===== config.mk =====
export PLATFORM = ihp-sg13g2
export DESIGN_NAME = asm_datapath_unit
export DESIGN_NICKNAME = d
export VERILOG_FILES = /design/src/rtl/asm_datapath_unit.sv
export SDC_FILE = /design/constraint.sdc
export NUM_CORES = 1
export LEC_CHECK = 0
export ABC_CLOCK_PERIOD_IN_PS = 3600
export BUFFER_PORTS_ARGS = -buffer_cell sg13g2_buf_2
export CAP_MARGIN = 20
export CORE_UTILIZATION = 45
export DETAILED_ROUTE_END_ITERATION = 16
export PLACE_DENSITY = 0.72
export SYNTH_ARGS = -nofsm -noshare
export SYNTH_HDL_FRONTEND = slang
export SYNTH_SLANG_ARGS = --single-unit

===== constraint.sdc =====
create_clock -name clk -period 3.6 [get_ports clk]
set_input_delay 0.36 -clock clk [delete_from_list [all_inputs] [get_ports clk]]
set_output_delay 0.36 -clock clk [all_outputs]
set_load 0.01 [all_outputs]

===== src/rtl/asm_datapath_unit.sv =====
// Operand/shift-count datapath driven by the ASM control unit's Enable strobes.
// Optional operation counter on op_count is built when ASM_DATAPATH_OPCOUNT_EN is defined.
module asm_datapath_unit #(
    parameter int DATA_W = 32,
    parameter int CNT_W  = 6,
    parameter int LIMIT  = 32
) (
    input  logic              clk,
    input  logic              rst,
    input  logic              start_req,
    input  logic [DATA_W-1:0] data_in,
    output logic              busy,
    input  logic              Enable3,
    input  logic              Enable7,
    input  logic              Enable9,
    input  logic              Enable10,
    output logic [31:0]       output2,
    output logic [31:0]       output5,
    output logic [31:0]       output8,
    output logic [CNT_W-1:0]  result,
    output logic              result_sat,
    output logic              result_valid,
    input  logic              result_ready,
    output logic              overrun,
    output logic [15:0]       op_count
);

    localparam logic [CNT_W-1:0]  LIMIT_C = CNT_W'(LIMIT);
    localparam logic [CNT_W-1:0]  C_ONE   = CNT_W'(1);
    localparam logic [DATA_W-1:0] X_ONE   = DATA_W'(1);

    logic              pending;
    logic [DATA_W-1:0] operand;
    logic [DATA_W-1:0] x;
    logic [CNT_W-1:0]  c;
    logic              accept;
    logic              x_zero;
    logic              c_at_limit;

    // Enable3 frees the operand register in the same edge, so a coincident request is taken.
    assign accept     = start_req & (~pending | Enable3);
    assign x_zero     = (x == '0);
    assign c_at_limit = (c == LIMIT_C);

    always_ff @(posedge clk or negedge rst) begin
        if (!rst) begin
            pending <= 1'b0;
            operand <= '0;
        end else begin
            if (Enable3) begin
                pending <= start_req;
            end else if (accept) begin
                pending <= 1'b1;
            end
            if (accept) begin
                operand <= data_in;
            end
        end
    end

    // X strobes are mutually prioritised; a masked Enable10 leaves C untouched too.
    always_ff @(posedge clk or negedge rst) begin
        if (!rst) begin
            x <= '0;
            c <= '0;
        end else if (Enable3) begin
            x <= operand;
            c <= '0;
        end else if (Enable7) begin
            x <= x + X_ONE;
        end else if (Enable10) begin
            x <= x >> 1;
            if (!c_at_limit) begin
                c <= c + C_ONE;
            end
        end
    end

    always_ff @(posedge clk or negedge rst) begin
        if (!rst) begin
            result       <= '0;
            result_sat   <= 1'b0;
            result_valid <= 1'b0;
            overrun      <= 1'b0;
        end else begin
            if (Enable9) begin
                result       <= c;
                result_sat   <= ~x_zero;
                result_valid <= 1'b1;
                if (result_valid && !result_ready) begin
                    overrun <= 1'b1;
                end
            end else if (result_valid && result_ready) begin
                result_valid <= 1'b0;
            end
        end
    end

`ifdef ASM_DATAPATH_OPCOUNT_EN
    logic [15:0] op_count_q;

    always_ff @(posedge clk or negedge rst) begin
        if (!rst) begin
            op_count_q <= 16'd0;
        end else if (Enable9) begin
            op_count_q <= op_count_q + 16'd1;
        end
    end

    assign op_count = op_count_q;
`else
    assign op_count = 16'd0;
`endif

    // Status words depend on registers only; the upper bits stay zero for exact "== 1" tests.
    assign busy    = pending;
    assign output2 = {31'b0, pending};
    assign output5 = {31'b0, x[0]};
    assign output8 = {31'b0, x_zero | c_at_limit};

endmodule


==> results of run 1 <==
worst paths after layout:
kind / startpoint / end / slack (ps) / depth (start not counted)
worst max-delay path: x[5] / x[30] / 1860 / 6
worst min-delay path: start_req / busy / 230 / 2
worst min register to register: overrun / overrun / 280 / 2
max in group asynchronous: rst / operand[24] / 2330 / 5
worst max register to register: x[5] / x[30] / 1860 / 6
min in group asynchronous: rst / operand[10] / 290 / 1
stage by stage:
step | area, um2 | hold WS, ps
floorplan | 9740 | 268
global route | 10100 | 200
finish | 10100 | 229
global placement | 9320 | 270
detailed placement | 9320 | 276
CTS | 10100 | 219
state kept, by name, indices dropped and copies added (netlist names):
| name | flops |
|---|---|
| operand | 32 |
| x | 32 |
| c | 6 |
| result | 6 |
| busy | 1 |
| overrun | 1 |
| result_sat | 1 |
| result_valid | 1 |
area by class of cell:
type | instances | share of cell area (%)
clock buffers | 17 | 7.44
tie cells | 109 | 7.86
flip-flops and latches | 80 | 38.9
inverters | 29 | 1.57
repair buffers | 99 | 8.07
multi-input cells | 324 | 36.1
logic make-up after synthesis:
logic type / after synthesis
xor gates and xnor gates: 6
DFF: 80
and+or+nand+nor: 168
other: 1
muxes: 47
AOI/OAI and AO/OA: 103
buffers and inverters: 180
cell usage after synthesis:
| master | n | area, um2 |
|---|---|---|
| a21o_1 | 12 | 152 |
| a21oi_1 | 46 | 417 |
| a221oi_1 | 18 | 261 |
| a22oi_1 | 9 | 97.6 |
| and2_1 | 6 | 54.4 |
| and3_1 | 8 | 102 |
| and4_1 | 4 | 58.1 |
| buf_1 | 133 | 965 |
| buf_2 | 10 | 90.7 |
| buf_4 | 1 | 14.5 |
| buf_8 | 7 | 165 |
| dfrbpq_1 | 80 | 3920 |
| inv_1 | 29 | 158 |
| mux2_1 | 47 | 853 |
| nand2_1 | 15 | 109 |
| nand2_2 | 1 | 10.9 |
| nand2b_1 | 8 | 72.6 |
| nand3_1 | 16 | 145 |
| nand3b_1 | 2 | 25.4 |
| nand4_1 | 15 | 163 |
| nor2_1 | 24 | 174 |
| nor2_2 | 1 | 10.9 |
| nor2b_1 | 27 | 245 |
| nor2b_2 | 1 | 12.7 |
| nor3_1 | 24 | 218 |
| nor3_2 | 2 | 32.7 |
| nor4_1 | 11 | 120 |
| nor4_2 | 2 | 43.5 |
| o21ai_1 | 18 | 163 |
| or2_1 | 1 | 9.07 |
| tielo | 1 | 7.26 |
| xnor2_1 | 1 | 14.5 |
| xor2_1 | 5 | 72.6 |
layer usage:
metal	share of wire (%)	vias up	track usage (%)
Metal1	-	2019	-
Metal2	49	1800	19.0
Metal3	47	129	13.2
Metal4	3.7	5	0
Metal5	0.20	-	0
power by group through the flow:
stage | Combinational (mW) | Clock [mW] | Sequential (mW)
5_1_grt | 0.313 | 0.994 | 1.44
6_report | 0.280 | 0.946 | 1.43
4_1_cts | 0.272 | 0.959 | 1.43
2_1_floorplan | 0.261 | 0 | 1.40
3_5_place_dp | 0.270 | 0 | 1.44
3_3_place_gp | 0.259 | 0 | 1.43
==> results.cfg, run 1 <==
[run_status]
outcome = finished with violations
failed_checks = fanout limit

[clock_tree]
clock_sinks = 80
cts_buffers = 17
cts-root-buf = buf_8
cts_buffer_depth = 2
clk_latency_ps = 300
clkSlewWorstSetupHoldPaths_ps = 30
cts_setup_buffers = 0
cts_tree = built
cts_hold_buf = 0
cts_resized = 0
h-tree-depth = 4

[logic_synthesis]
avgSynthCellArea_um2 = 15.3
seq_area_frac_synth_pct = 43.8
synth.area.mux_share_pct = 9.52
ys_ff_latch = 80
synth_comb_area_leader = simple AND/OR/NAND/NOR gates
synth-warning-count = 1
yosys.area_share.simple_pct = 17.9
synthCells = 585
synth_area_mm2 = 0.00896
synth_xor_area_share_pct = 0.972
yosys.cell_types.count = 33
synth_compound_gate_area_share_pct = 12.2

[critical_path]
cp_data_required_time_ps = 3750
critPathLaunchType = flop
end_kind = flop
path_class = reg2reg
cp_max_fo = 8
cp_slowest_cell = nand4_1
cpMostUsedCell = a221oi_1
cp_cell_sequence = nand4_1, nor4_2, buf_1, nand3_1, a221oi_1, a221oi_1
critPathArrivalTime_ps = 1890
cp.buffers_inverters = 1
path_delay_family = simple AND/OR/NAND/NOR gates
cpPeakStageDelay_ps = 380

[place]
dp_slack_ps = 1620
io_buffers = 52
hpwl_um = 14500
place_inst = 641
place.gp.congestion = 0.590

[sta]
min_period_ps = 1740
slew_viol_final = 0
min_period_over_period_pct = 48.4
slew-limit-headroom_pct = 83.6
finClkSkew_ps = 10.5
rsz0062_at_grt = no
max_freq_mhz = 574
drv_fanout = 1
tightest_slew_ps = 411
tns_ps = 0
fin_ws_ps = 1860
setup_viol = 0
final-hold-violation-count = 0

[flow_run]
drv_cap = 0

[finish]
area_growth_pct = 12.4
multi_input_area_mm2 = 0.00364
final_nets = 700
final_core_util_pct = 52.6
seqCellArea_mm2 = 0.00392
fin_cells = 658
layout.cells.most_common = tielo
post_route_cells_drive_above_1_share_pct = 11.6
final_cell_mix = 109 x tielo, 80 x dfrbpq_1, 52 x buf_2
n_antenna_cell = 0
nFillCells = 1071

[drt]
detail-route-antenna-nets = 0
firstDrtPassIters = 4
metal4_length_um = 675
vias = 3953
metal2_length_um = 8880
routed_wirelength_um = 18200
drt_iter0_drc = 339
wl_per_cell_um = 27.6
via_per_inst = 6.01
metal3_length_um = 8610
drc = 0

[floorplanning]
io-pin-count = 162
die_area_mm2 = 0.0310
fp.dieW_um = 176
num_rows = 36
fp.dieH_um = 176
taps = 0
coreArea_mm2 = 0.0191
start_util_pct = 46.8

[power_and_ir_drop]
swShare_pct = 19.6
power.internal_mw = 2.13
ir_drop_uv = 6620
p_leak_nw = 623
p_seq_share_pct = 53.8
power.switching_mw = 0.520
power_density_mw_per_mm2 = 264
power_mw = 2.65
pwr-share-comb_pct = 10.6
clock_power_share_pct = 35.6

[global_routing]
antenna_found_initial = 0
grt_max_degree = 17
overflow = 0
grt_pass1_wl_um = 28000
grt_pass1_vias = 4127
track_usage_pct = 7.89

[min_path]
hold_path_class = in2reg
Power figures use the tool's default switching activity.
==> run 2, diff against run 1 <==
ABC_AREA = 1   (was unset)
ABC_CLOCK_PERIOD_IN_PS = 1700   (was 3600)
PLACE_DENSITY = 0.73   (was 0.72)
clock period = 1.7 ns   (was 3.6 ns; I/O delays follow)
==> run 2 against run 1 <==
Total power is 83% higher. Maximum frequency is 11% lower. Non-clock buffer count is 32 higher. Critical path type unchanged. The run ends with fanout limit, setup timing unresolved. Area after synthesis is 9.5% lower. Largest cell class unchanged. Core utilization is 1.6 points higher. Synthesized cell count is 6.8% lower. Sequential power is 110% higher.
==> results.cfg, run 2 <==
[flow_run]
drv_cap = 0

[logic_synthesis]
yosys.area_share.simple_pct = 17.5
synth_compound_gate_area_share_pct = 11.0
post-synth-top-count-cell = buf_1
avgSynthCellArea_um2 = 14.9
netlist_top_cells_count = 131 x buf_1, 80 x dfrbpq_1, 59 x nor2_1
yosys.area.top_type = dfrbpq_1
yosysTopAreaCellShare_pct = 48.4
synthCells = 545
seq_area_frac_synth_pct = 48.4
synth_comb_area_leader = simple AND/OR/NAND/NOR gates
ys_ff_latch = 80
synth_area_mm2 = 0.00810
yosys_most_used_dff = dfrbpq_1
synth-warning-count = 1
synth.area.mux_share_pct = 7.84
yosys.cell_types.count = 26
synth_area_leaders = dfrbpq_1 48%, buf_1 12%, mux2_1 7.8%
synth_xor_area_share_pct = 0.179

[clock_tree]
clk_latency_ps = 340
cts_buffers = 17
cts-root-buf = buf_4
cts_buffer_depth = 2
clkSlewWorstSetupHoldPaths_ps = 30
h-tree-depth = 4
cts_tree = built
clock_sinks = 80

[finish]
design_area_mm2 = 0.00960
largestRegisters = operand (32), x (32)
fin_cells = 684
post_route_cells_drive_above_1_share_pct = 15.1
layout.cells.most_common = tielo
final_cell_mix = 109 x tielo, 79 x buf_1, 77 x dfrbpq_1
nFillCells = 989
final_nets = 711
area_growth_pct = 18.5
n_antenna_cell = 0

[power_and_ir_drop]
p_leak_nw = 556
power_mw = 4.86
ir_drop_uv = 6130
power_density_mw_per_mm2 = 506

[place]
place_inst = 637
place.gp.congestion = 0.552
hpwl_um = 12900
placed_cell_area_mm2 = 0.00890
io_buffers = 52

[min_path]
hold_path_class = in2reg

[sta]
max_freq_mhz = 512
fin_ws_ps = -254
slew-limit-headroom_pct = 85.6
timing.hold.ws_ps = 16.1
slew_viol_final = 0
tightest_slew_ps = 362
final-hold-violation-count = 0
drv_fanout = 1
min_period_over_period_pct = 115
finClkSkew_ps = 4.49
setup_viol = 16
rsz0062_at_grt = yes
tns_ps = -2210
min_period_ps = 1950

[global_routing]
overflow = 0
track_usage_pct = 7.58
grt_max_degree = 17
antenna_found_initial = 0
grt_pass1_vias = 3705
grt_pass1_wl_um = 24600

[critical_path]
critPathArrivalTime_ps = 2170
end_kind = flop
critPathLaunchType = flop
cp_data_required_time_ps = 1910
cp_max_fo = 8
path_class = reg2reg

[run_status]
outcome = finished with violations
failed_checks = fanout limit, setup timing

[floorplanning]
num_rows = 35
die_area_mm2 = 0.0286
coreArea_mm2 = 0.0177
fp.dieW_um = 169
taps = 0
io-pin-count = 162
start_util_pct = 45.7
fp.dieH_um = 169

[drt]
detail-route-antenna-nets = 0
vias = 3684
via_per_inst = 5.39
drc = 0
wl_per_cell_um = 23.6
routed_wirelength_um = 16200
firstDrtPassIters = 4
drt_iter0_drc = 273
[run 2: repair_timing]
item / in CTS / in global routing
hold buffers: 1 / 6
gates resized for setup: 3 / 6
setup buffers: 5 / 4
pin swaps: 0 / 1
setup endpoints to repair: 15 / 18
endpoints found under the hold margin: 1 / 6
[run 2: worst max-delay path, cell delays in order, from the launching register on]
cell and delay (ps):
dfrbpq_2 190, nand2_2 60, nor3_2 80, nand4_1 170, nor3_2 120, nand4_1 160, nor3_2 110, nand4_1 180
nor3_2 110, nand4_1 170, nor3_2 150, buf_8 120, nand2_1 70, nand2_2 40, nand2_2 50, a21oi_2 60
[run 2: final timing paths]
check	endpoint	slack (ps)	startpoint	cells after the start
setup / recovery	x[29]	-250	x[1]	15
hold / removal	c[0]	20	Enable3	2
setup reg to reg	x[29]	-250	x[1]	15
hold reg to reg	overrun	300	overrun	1
max in group asynchronous	result[3]	1110	rst	3
min in group asynchronous	operand[21]	70	rst	1
[run 2: power by group]
part | internal (mW) | switching, mW
combinational | 0.252 | 0.345
sequential | 2.83 | 0.117
clock | 0.808 | 0.508
[run 2: layout make-up]
| type | count | area [um2] | share of cell area (%) |
|---|---|---|---|
| tie cells | 109 | 791 | 8.24 |
| flip-flops and latches | 80 | 3920 | 40.9 |
| inverters | 48 | 267 | 2.78 |
| multi-input cells | 284 | 2980 | 31.0 |
| clock buffers | 32 | 501 | 5.22 |
| repair buffers | 131 | 1140 | 11.9 |
[run 2: cells by family after synthesis]
| kind of cell | count (synthesis) |
|---|---|
| DFF | 80 |
| and+or+nand+nor | 168 |
| other | 1 |
| AOI/OAI and AO/OA | 80 |
| xor gates and xnor gates | 1 |
| muxes | 35 |
| buffers and inverters | 180 |
[run 2: through the flow]
stage / worst slack [ps] / utilization (%)
6_report: -254 / 54.2
5_1_grt: -472 / 54.2
4_1_cts: -220 / 53.4
3_5_place_dp: -242 / 50.2
3_3_place_gp: -156 / 50.2
2_1_floorplan: -473 / -
[run 2: metal layers]
metal   vias up  routed length [um]  GRT usage (%)
Metal5        -                   0              0
Metal4        0                 476         0.0159
Metal3       97                6960           11.7
Metal2     1642                8720           19.5
Metal1     1945                   -              -
